<file path="src/rtl/pipe_stage_reg.sv">
// Pipeline stage register with ready/valid handshake on both sides.
// SKID_EN=0: single entry, in_ready combinationally follows out_ready.
// SKID_EN=1: two-entry skid buffer. in_ready is registered, so there is
// no combinational path from out_ready to in_ready.
// stall_cnt counts cycles the head entry sat unaccepted and saturates at
// its maximum value.
module pipe_stage_reg #(
  parameter int DATA_W  = 81,
  parameter bit SKID_EN = 1'b1,
  parameter int CNT_W   = 8
) (
  input  logic              clk,
  input  logic              reset,
  input  logic              flush,
  input  logic              in_valid,
  output logic              in_ready,
  input  logic [DATA_W-1:0] in_data,
  output logic              out_valid,
  input  logic              out_ready,
  output logic [DATA_W-1:0] out_data,
  output logic [CNT_W-1:0]  stall_cnt
);

  localparam logic [CNT_W-1:0] CNT_MAX = '1;

  logic [DATA_W-1:0] main;
  logic              deliver;

  assign out_data = main;
  assign deliver  = out_valid && out_ready;

  generate
    if (SKID_EN) begin : g_skid
      localparam logic [1:0] EMPTY = 2'd0;
      localparam logic [1:0] ONE   = 2'd1;
      localparam logic [1:0] FULL  = 2'd2;

      logic [1:0]        state;
      logic [DATA_W-1:0] skid;
      logic              rdy_q;
      logic              accept;

      assign accept    = in_valid && rdy_q;
      assign in_ready  = rdy_q;
      assign out_valid = (state != EMPTY);

      // Occupancy FSM; rdy_q is kept equal to (state != FULL) as it is set
      always_ff @(posedge clk) begin
        if (reset) begin
          state <= EMPTY;
          main  <= '0;
          skid  <= '0;
          rdy_q <= 1'b1;
        end else if (flush) begin
          // payload registers keep their value, only occupancy is dropped
          state <= EMPTY;
          rdy_q <= 1'b1;
        end else begin
          case (state)
            EMPTY: begin
              if (accept) begin
                main  <= in_data;
                state <= ONE;
              end
            end
            ONE: begin
              if (accept && out_ready) begin
                main <= in_data;
              end else if (accept) begin
                skid  <= in_data;
                state <= FULL;
                rdy_q <= 1'b0;
              end else if (out_ready) begin
                state <= EMPTY;
              end
            end
            FULL: begin
              // no accept possible here since rdy_q is low
              if (out_ready) begin
                main  <= skid;
                state <= ONE;
                rdy_q <= 1'b1;
              end
            end
            default: begin
              state <= EMPTY;
              rdy_q <= 1'b1;
            end
          endcase
        end
      end
    end else begin : g_reg
      logic vld;

      assign in_ready  = !vld || out_ready;
      assign out_valid = vld;

      // Single entry: accept overwrites, deliver without refill empties
      always_ff @(posedge clk) begin
        if (reset) begin
          vld  <= 1'b0;
          main <= '0;
        end else if (flush) begin
          vld <= 1'b0;
        end else if (in_valid && in_ready) begin
          main <= in_data;
          vld  <= 1'b1;
        end else if (deliver) begin
          vld <= 1'b0;
        end
      end
    end
  endgenerate

  // Stall counter: counts blocked head cycles, saturates, clears on deliver
  always_ff @(posedge clk) begin
    if (reset || flush) begin
      stall_cnt <= '0;
    end else if (deliver) begin
      stall_cnt <= '0;
    end else if (out_valid && !out_ready && stall_cnt != CNT_MAX) begin
      stall_cnt <= stall_cnt + 1'b1;
    end
  end

endmodule

</file>
<file path="config.mk">
export PLATFORM = ihp-sg13g2
export DESIGN_NAME = pipe_stage_reg
export DESIGN_NICKNAME = d
export VERILOG_FILES = /design/src/rtl/pipe_stage_reg.sv
export SDC_FILE = /design/constraint.sdc
export NUM_CORES = 1
export LEC_CHECK = 0
export BUFFER_PORTS_ARGS = -buffer_cell sg13g2_buf_2
export CORE_MARGIN = 20
export CORE_UTILIZATION = 41
export CTS_CLUSTER_SIZE = 4
export DETAILED_ROUTE_END_ITERATION = 10
export SLEW_MARGIN = 30
export SYNTH_ARGS = -nofsm -noshare
export SYNTH_HDL_FRONTEND = slang
export SYNTH_SLANG_ARGS = --single-unit
</file>
<file path="constraint.sdc">
create_clock -name clk -period 2.3 [get_ports clk]
set_input_delay 0 -clock clk [delete_from_list [all_inputs] [get_ports clk]]
set_output_delay 0 -clock clk [all_outputs]
set_load 0.005 [all_outputs]
</file>
* After elaboration in Yosys (flattened, before gate mapping) *
Index checks and enable logic that the tools add are counted.

storage, ports and cells
  bits in registers = 173
  latch bits = 0
  RAM bits = 0
  memory bits (read-only) = 0
  bits of input ports = 86
  output and inout port bits = 91
  word-level logic and storage cells = 48
  memories kept = 0

operators by class
  add/sub/neg operators = 1
  multiply operators = 0
  div/mod/pow operators = 0
  magnitude comparators = 0
  equality and inequality tests = 9
  shift operators = 0
  muxes and demuxes = 14
  bitwise logic cells = 3
  reductions and logical operators = 16

operators by type and width
  kind                 count
  $mux 81              3
  $pmux 81 s3          1
  $reduce_and 4->1     3
  $mux 2               5
  $ne 2x2->1 const B   5
  $add 8x1->8 const B  1
  $ne 8x8->1 const B   1
  $pmux 2 s3           1
  $logic_and 1x1->1    5
  $reduce_and 5->1     1
  $reduce_or 2->1      2
  $mux 1               3
  $ne 3x3->1 const B   1
  $not 1->1            3
  $pmux 1 s3           1
  $reduce_bool 3->1    1
  $eq 2x1->1 const B   1
  $eq 2x2->1 const B   1
  $logic_not 2->1      1
  $reduce_bool 2->1    1
  $logic_not 1->1      1
  $logic_or 1x1->1     1

* Depth between registers and ports, before layout *
Gate-level depths: netlist of run 1.

  depth in word-level cells = 4
  depth in mapped cells = 8
  gate-level depth less buffers = 5

* Least setup slack after synthesis of run 1 *
Ideal clock, no wire load.

  path type = register -> register
  from = reg g_skid.state[1]
  to = reg g_skid.skid[0]
  setup time = 0.128 ns
  data arrival time = 0.927 ns
  required time = 2.172 ns
  setup slack = 1.245 ns
  cell stages (with the launch flop) = 9
  path buffers = 4
  clock period less this slack = 1.055 ns
  cell sequence = dfrbpq_1 buf_8 nand2b_2 nor4_2 buf_8 buf_16 buf_16 nand2_2 a21oi_2

between the ends
  word-level cells in the longest chain between the ends = 2

ends and longest elaborated chain
  what                               RTL line  source
  start, declared                    38        logic [1:0] state;
  start signal, assigned             50        state <= EMPTY;
  start signal, assigned             56        state <= EMPTY;
  start signal, assigned             63        state <= ONE;
  $eq 2x1->1                         59        case (state)
  $reduce_and 4->1 (no source line)  --
  end signal, assigned               70        skid <= in_data;
  end, declared                      39        logic [DATA_W-1:0] skid;

Every way passes these cells.
A chain may end at the register's enable or synchronous reset.

* Final worst setup path of run 1 *
  from = reg g_skid.state[1]
  to = reg g_skid.skid[78]

Same word-level chain as after synthesis.

==> qor.csv, run 1 <==
metric;value;unit
Core ar.;40680;sq um
post-synth top area cell;dfrbpq_1;
Die Height;243.2;um
Mapped Area;16930;sq um
drt wl/cell;24.71;um
root buffer cell;buf_8;
mux share of post-synthesis cell area;8.680;%
Clock Skew;0.01605;ns
Lkg Pwr;1.302;uW
post-synth cell types;30;
Setup Total Neg Slack;0;ns
DRT antenna net count;0;
RSZ-0062 raised after global routing;false;
Global Route Usage Sum;7.933;%
final non-filler cell total;1410;
CTS Sinks;173;
data required time at the worst endpoint;2.56;ns
syn avg cell area;19.20;sq um
via/cell ratio;5.243;
initial antenna violation count;0;
cts bufs inserted;49;
peak supply drop;7382;uV
Setup crit start;g_skid.state[1]$_SDFFE_PP0P_;
first-pass GRT wire length;54800;um
pins over their fanout limit;1;
reg2reg start;g_skid.state[1]$_SDFFE_PP0P_;
Final setup viols;0;
CP Launch Type;flop;
actual slew at the worst max-slew pin;0.4957;ns
NumNets Final;1485;
status;finished with violations;
DP HPWL;25770;um
worst hold slack;0.004096;ns
diodes inserted;0;
cell depth of the worst flop-to-flop path;7;
post-synthesis compound-gate area fraction;14.44;%
Post-Synthesis Cells;882;
fin crit period;1.845;ns
Worst-Skew Late Latency;0.38;ns
sequential share of the synthesized area;50.05;%
total grt overflow;0;
Fin. Hold Viols;0;
DRT Pass-1 Iters;4;
width of the die;243.2;um
largest cells by area after synthesis;dfrbpq_1 50%, mux2_1 8.7%, a221oi_1 6.9%;
Simple-Gate Fraction of Synth Area;15.78;%
WP data arrival;2.11;ns
CTS Buffer Depth;3;
share of cells above drive strength 1;28.58;%
RePlAce Congestion;0.5240;
R2R Setup Slk;0.45;ns
Slew headroom;80.23;%
largest family of logic cells by synthesized area;simple AND/OR/NAND/NOR gates;
Yosys top cell area share;50.05;%
Starting Density;41.63;%
vias in the first global route;8124;
xor/xnor cell area share of the yosys netlist;0.08573;%
Fmax achieved;541.9;MHz
max-slew violation count;0;
critical path fanouts, max;8;
synth warn;1;
post-CTS sizing;0;
max-cap viol count;0;
area growth from synthesis to layout;31.28;%
failing checks;max-fanout violations;
overall routed net length;34840;um
largest net degree at the start of global routing;17;
via count;7393;
num tapcells;0;
CTS clk-pin slew, worst paths;0.03;ns
Primary FF master, synth;dfrbpq_1;
I/O Buffers;176;
WS Path Type;reg2reg;
DRC;0;
period utilization;80.23;%
Die ar.;59150;sq um
R2R Path End;g_skid.skid[78]$_SDFFE_PP0P_;
PwrDens;355.6;nW/um^2
drt initial violations;313;
Setup crit end kind;flop;
I/O pin total;177;
CTS tree;done;
Rows;53;
placed cells;1260;
H-tree depth;5;
worst hold path class;in2reg;
post-synthesis sequential element count;173;
Setup crit end;g_skid.skid[78]$_SDFFE_PP0P_;
-- worst min path at each step --
stage | cells after the start | slack (ns) | to | startpoint
floorplan | 2 | 0.1 | g_skid.skid[0]$_SDFFE_PP0P_ | in_data[0]
global placement | 3 | 0.17 | g_skid.skid[4]$_SDFFE_PP0P_ | in_data[4]
detailed placement | 3 | 0.18 | g_skid.skid[4]$_SDFFE_PP0P_ | in_data[4]
CTS | 3 | 0.03 | in_ready$_SDFFE_PP1P_ | reset
global route | 3 | 0.05 | g_skid.skid[41]$_SDFFE_PP0P_ | reset
finish | 3 | 0.004 | in_ready$_SDFFE_PP1P_ | reset
-- layout by cell type (no fill, tap or decap), types with 34 or more instances in the layout --
master | netlist | final
buf_2 | 12 | 186
dlygate4sd3_1 | 0 | 88
buf_1 | 27 | 95
a221oi_1 | 81 | 81
inv_1 | 86 | 99
nand2_2 | 80 | 80
nor2_1 | 88 | 88
nand2b_1 | 84 | 84
tiehi | 1 | 173
buf_8 | 27 | 34
a21oi_2 | 80 | 80
dfrbpq_1 | 173 | 173
mux2_1 | 81 | 81
-- flip-flops by register name, summed over array words and instances (netlist names) --
register      flops
stall_cnt         8
out_data         81
in_ready          1
g_skid.state      2
g_skid.skid      81
-- cells in the mapped netlist, types with 3 or more instances --
master / count
a21oi_2: 80
buf_8: 27
buf_1: 27
nand2_2: 80
inv_1: 86
mux2_1: 81
dfrbpq_1: 173
buf_2: 12
and3_1: 3
o21ai_1: 6
a21oi_1: 6
buf_16: 9
nand2_1: 6
nand2b_1: 84
nor2_1: 88
nor3_1: 9
nor2b_1: 4
a221oi_1: 81
-- per-layer routing --
layer | vias to the layer above | global-route usage (%) | wire length (um)
Metal5 | - | 0 | 0
Metal4 | 0 | 0.1117 | 471
Metal3 | 74 | 12.62 | 15410
Metal2 | 3323 | 19.76 | 18960
Metal1 | 3996 | - | -
-- per-stage QoR --
stage / util (%) / total power [uW] / setup WS (ns) / cell area, sq um
final: 54.65 / 7904 / 0.4546 / 22230
after global routing: 54.65 / 8168 / 0.3610 / 22230
after CTS: 54.65 / 7957 / 0.4592 / 22230
after detailed placement: 47.24 / 4748 / 0.6219 / 19220
after global placement: 47.24 / 4743 / 0.6391 / 19220
after floorplan: - / 4542 / 1.245 / 18180
-- critical path, stage by stage (launching register included) --
cell and delay, ns:
dfrbpq_1 0.22, nand2b_2 0.15, nor4_2 0.43, buf_2 0.23, buf_1 0.20, nand2_2 0.09
a21oi_2 0.06, dlygate4sd3_1 0.36
-- cell type report --
cell class	instances	area [sq um]
Fill cell	2220	18450
Tie cell	173	1256
Sequential cell	173	8475
Inverter	86	468.1
Timing Repair Buffer	371	3852
Clock buffer	49	1504
Multi-Input combinational cell	545	6603
Clock inverter	13	70.76
-- cell families (layout without fill, tap and decap cells) --
family,count (synthesis),after routing
XOR/XNOR,1,1
AO/OA/AOI/OAI,173,173
AND/OR/NAND/NOR,290,290
buffers and inverters,163,519
other,1,173
flip-flops,173,173
multiplexers,81,81
-- report_power, final --
part	switching, uW	internal [uW]	total [uW]
registers	40.0	4210	4250
clock network	1020	2080	3100
logic	280	278	558
total	1340	6560	7900
-- repair_timing --
item,CTS,global route
hold buffers,88,0
hold endpoints to repair,163,0
setup endpoints to repair,0,0
setup buffers,0,0
Note: power is estimated with default switching activity, not from simulation.
==> run 2: changes to the inputs <==
==> constraint.sdc (replaced) <==
create_clock -name clk -period 1.85 [get_ports clk]
set_input_delay 0 -clock clk [delete_from_list [all_inputs] [get_ports clk]]
set_output_delay 0 -clock clk [all_outputs]
set_load 0.005 [all_outputs]
==> run 2 against run 1 <==
Compared with the run above: the flow still finishes with violations (max-fanout violations); core utilization is 0.20 points higher; critical path depth is 1 higher; die area stayed put; cell area is 0.37% higher; critical path type unchanged; critical endpoint is now g_skid.skid[14]$_SDFFE_PP0P_; highest routed layer unchanged.
==> qor.csv, run 2 (synthesized netlist as in run 1, its figures left out) <==
metric;value;unit
R2R Setup Slk;0.18;ns
Clock Skew;0.004757;ns
overall routed net length;34440;um
I/O pin total;177;
Setup Total Neg Slack;0;ns
max-slew violation count;0;
Fin. Hold Viols;0;
final non-filler cell total;1426;
RePlAce Congestion;0.5239;
actual slew at the worst max-slew pin;0.4102;ns
Placement Cell Area;19310;sq um
CTS Sinks;173;
via count;7381;
HP Start;in_data[34];
WP data arrival;1.93;ns
NumNets Final;1501;
reg2reg start;g_skid.state[1]$_SDFFE_PP0P_;
via/cell ratio;5.176;
period utilization;90.26;%
root buffer cell;buf_8;
Worst-Skew Late Latency;0.37;ns
DRC;0;
final core area utilization;54.85;%
# Post-CTS Setup Buffers;0;
cell depth of the worst flop-to-flop path;8;
drt wl/cell;24.15;um
Setup crit end kind;flop;
share of cells above drive strength 1;28.05;%
Core ar.;40680;sq um
drt initial violations;313;
Fmax achieved;598.9;MHz
worst hold path class;in2reg;
CTS tree;done;
peak supply drop;6096;uV
post-CTS sizing;0;
initial antenna violation count;0;
I/O Buffers;176;
WS Path Type;reg2reg;
Rows;53;
first-pass GRT wire length;53870;um
DP HPWL;25990;um
vias in the first global route;8132;
critical path fanouts, max;8;
DRT antenna net count;0;
pins over their fanout limit;1;
Starting Density;41.63;%
CP Launch Type;flop;
width of the die;243.2;um
Die Height;243.2;um
Hold EP;g_skid.skid[34]$_SDFFE_PP0P_;
most frequent cells in the layout;185 x buf_2, 173 x dfrbpq_1, 173 x tiehi, 115 x buf_1, 99 x inv_1;
largest net degree at the start of global routing;17;
fin crit period;1.670;ns
Hold Path Depth;4;
RSZ-0062 raised after global routing;false;
failing checks;max-fanout violations;
H-tree depth;5;
max-cap viol count;0;
status;finished with violations;
Global Route Usage Sum;7.825;%
PwrDens;440.4;nW/um^2
DRT Pass-1 Iters;5;
total grt overflow;0;
Lkg Pwr;1.296;uW
placed cells;1277;
cts bufs inserted;49;
num tapcells;0;
most common cell after layout, fill and taps aside;buf_2;
Final setup viols;0;
R2R Path End;g_skid.skid[14]$_SDFFE_PP0P_;
diodes inserted;0;
Final Power;9826;uW
data required time at the worst endpoint;2.11;ns
Die ar.;59150;sq um
area growth from synthesis to layout;31.76;%
CTS Buffer Depth;3;
Slew headroom;83.64;%
CTS clk-pin slew, worst paths;0.03;ns
Design Area, Final;22310;sq um
[run 2: cell count changes in the layout (fill, tap and decap cells not counted), sizes merged]
cell	previous run	this run
buf	332	349
dlygate4sd3	88	87
[run 2: routing by layer]
metal / vias to the layer above / routed length [um] / GRT usage (%)
Metal1: 4037 / - / -
Metal2: 3271 / 18670 / 19.41
Metal3: 73 / 15440 / 12.58
Metal4: 0 / 330 / 0.02234
Metal5: - / 0 / 0
[run 2: where the power goes]
part	switching [uW]	internal (uW)
sequential	47.1	5230
clock	1260	2590
combinational	349	349
total	1660	8160
[run 2: worst max-delay path by stage]
stage | start | endpoint | slack [ns] | depth (start not counted)
5_1_grt | g_skid.state[1]$_SDFFE_PP0P_ | g_skid.skid[14]$_SDFFE_PP0P_ | 0.04 | 8
6_report | g_skid.state[1]$_SDFFE_PP0P_ | g_skid.skid[14]$_SDFFE_PP0P_ | 0.18 | 8
4_1_cts | g_skid.state[1]$_SDFFE_PP0P_ | g_skid.skid[14]$_SDFFE_PP0P_ | 0.17 | 8
3_5_place_dp | g_skid.state[0]$_SDFFE_PP0P_ | out_data[72]$_SDFFE_PP0P_ | 0.40 | 7
2_1_floorplan | g_skid.state[1]$_SDFFE_PP0P_ | g_skid.skid[0]$_SDFFE_PP0P_ | 0.80 | 8
3_3_place_gp | in_ready$_SDFFE_PP1P_ | out_data[68]$_SDFFE_PP0P_ | 0.48 | 6
[run 2: final cells by class]
type / instances / area [sq um]
fill: 2225 / 18370
sequential: 173 / 8475
multi-input combinational: 545 / 6603
timing repair buffer: 387 / 3934
clock buffer: 49 / 1504
tie: 173 / 1256
inverter: 86 / 468.1
clock inverter: 13 / 70.76
[run 2: through the flow]
step                      worst slack (ns)  hold WS, ns
after CTS                           0.1675       0.1420
after global routing               0.04375       0.1513
after detailed placement            0.4042       0.1769
after floorplan                     0.7952      0.09918
final                               0.1802       0.1762
after global placement              0.4758       0.1747
[run 2: timing repair]
| item | in CTS | in global routing |
|---|---|---|
| hold buffers | 87 | 0 |
| hold endpoints to repair | 164 | 0 |
| setup endpoints to repair | 0 | 0 |
[run 2: worst max-delay path, cell delays in order (launching register included)]
cell	delay (ns)
dfrbpq_1	0.22
nand2b_2	0.15
nor4_2	0.14
buf_2	0.15
buf_2	0.13
buf_1	0.19
nand2b_1	0.13
a21oi_2	0.06
dlygate4sd3_1	0.38
==> run 3: changes to the inputs <==
--- a/config.mk
+++ b/config.mk
@@ -6,6 +6,7 @@
 export NUM_CORES = 1
 export LEC_CHECK = 0
 export BUFFER_PORTS_ARGS = -buffer_cell sg13g2_buf_2
+export CORE_ASPECT_RATIO = 2
 export CORE_MARGIN = 20
 export CORE_UTILIZATION = 41
 export CTS_CLUSTER_SIZE = 4
==> run 3 against run 2 <==
Compared with the run above: the run still ends with max-fanout violations unresolved; hold slack got worse by 0.11 ns; largest cell class unchanged; maximum frequency is 18% higher; sequential power is essentially flat; via count down 0.73%; critical path type unchanged; non-clock buffer count decreased by 5; global-route usage is essentially flat; cell area grew 3.0%; cell count shrank 0.35%.
==> qor.csv, run 3 (synthesized netlist as in run 1, its figures left out) <==
metric;value;unit
Slew headroom;84.05;%
initial antenna violation count;0;
num tapcells;0;
CTS Buffer Depth;3;
area growth from synthesis to layout;35.74;%
worst hold path class;in2reg;
max-cap viol count;0;
combinational power share;6.1;%
via/cell ratio;5.156;
first-pass GRT wire length;53290;um
vias in the first global route;7930;
Net Sw Frac;16.43;%
critical path fanouts, max;8;
data required time at the worst endpoint;2.01;ns
via count;7327;
Die Height;327.4;um
CP Launch Type;flop;
NumNets Final;1496;
diodes inserted;0;
Global Route Usage Sum;7.815;%
placed cells;1275;
max-slew violation count;0;
PwrDens;491.6;nW/um^2
Clock Skew;0.01418;ns
Starting Density;41.61;%
DP HPWL;26980;um
failing checks;max-fanout violations;
Fin. Hold Viols;0;
peak supply drop;9665;uV
RSZ-0062 raised after global routing;false;
final non-filler cell total;1421;
most common cell after layout, fill and taps aside;buf_2;
DRT Pass-1 Iters;4;
drt wl/cell;24.27;um
largest net degree at the start of global routing;17;
WP data arrival;1.58;ns
cts bufs inserted;49;
Final setup viols;0;
width of the die;183.7;um
post-CTS sizing;0;
I/O Buffers;176;
root buffer cell;buf_16;
status;finished with violations;
Setup crit end kind;flop;
Switch Pwr;1856;uW
Lkg Pwr;1.271;uW
drt initial violations;265;
most frequent cells in the layout;187 x buf_2, 173 x dfrbpq_1, 173 x tiehi, 109 x buf_1, 99 x inv_1;
Fmax achieved;707.1;MHz
sequential power share;46.8;%
Core ar.;40690;sq um
Power Internal;9441;uW
Rows;75;
H-tree depth;5;
pins over their fanout limit;1;
overall routed net length;34490;um
period utilization;76.44;%
CTS Sinks;173;
WS Path Type;reg2reg;
Setup Total Neg Slack;0;ns
total grt overflow;0;
share of cells above drive strength 1;28.43;%
I/O pin total;177;
clock group share of total power;47.1;%
CTS clk-pin slew, worst paths;0.02;ns
RePlAce Congestion;0.5281;
CTS tree;done;
actual slew at the worst max-slew pin;0.3999;ns
Worst-Skew Late Latency;0.30;ns
fin crit period;1.414;ns
DRC;0;
Die ar.;60140;sq um
DRT antenna net count;0;
-- run 3: changes by cell type in the layout (fill, tap and decap cells not counted) --
cell and change:
dlygate4sd3_1 -3, buf_4 +2, buf_2 +2, buf_16 +33, buf_8 -33, buf_1 -6
-- run 3: critical path, stage by stage, from the launching register on --
cell and delay [ns]:
dfrbpq_1 0.22, nand2b_1 0.15, buf_2 0.17, buf_2 0.17
buf_1 0.23, mux2_1 0.21, nor2_1 0.06, a221oi_1 0.08
-- run 3: path summary, 6_finish.rpt --
check                                               endpoint                         start  slack (ns)  cells after the start
worst max register to register     out_data[39]$_SDFFE_PP0P_  g_skid.state[0]$_SDFFE_PP0P_        0.44                      7
worst min register to register     out_data[23]$_SDFFE_PP0P_     out_data[23]$_SDFFE_PP0P_        0.30                      2
worst min-delay path            g_skid.state[1]$_SDFFE_PP0P_                      in_valid        0.06                      4
worst max-delay path               out_data[39]$_SDFFE_PP0P_  g_skid.state[0]$_SDFFE_PP0P_        0.44                      7
-- run 3: layer usage --
metal	share of wire, %	wire length [um]	track usage, %	up-vias
Metal5	0.052	18	0	-
Metal4	1.8	611	0.2155	4
Metal3	42	14560	11.57	90
Metal2	56	19300	20.49	3197
Metal1	-	-	-	4036
-- run 3: final cells by class --
type                       count  area, sq um
sequential                   173         8475
clock inverter                13        70.76
fill                        2197        17700
clock buffer                  49         2223
tie                          173         1256
inverter                      86        468.1
multi-input combinational    545         6603
timing repair buffer         382         3888
-- run 3: power groups by stage --
stage | logic (uW) | registers, uW | clock network, uW
floorplan | 336 | 5310 | 0
global placement | 579 | 5320 | 0
detailed placement | 583 | 5320 | 0
CTS | 697 | 5290 | 5400
global route | 772 | 5300 | 5560
finish | 694 | 5290 | 5320
-- run 3: timing repair --
item / in CTS / in global routing
hold endpoints to repair: 93 / 0
hold buffers: 84 / 0
setup buffers: 0 / 0
-- run 3: stage by stage --
step | cell area [sq um] | setup slack, ns | hold slack [ns] | power [uW] | utilization (%)
6_report | 22980 | 0.4358 | 0.06152 | 11300 | 56.49
5_1_grt | 22980 | 0.3566 | 0.05913 | 11630 | 56.49
4_1_cts | 22980 | 0.4269 | 0.03819 | 11380 | 56.49
3_5_place_dp | 19320 | 0.3978 | 0.1762 | 5906 | 47.48
3_3_place_gp | 19320 | 0.4597 | 0.1763 | 5900 | 47.48
2_1_floorplan | 18180 | 0.7952 | 0.09918 | 5647 | -
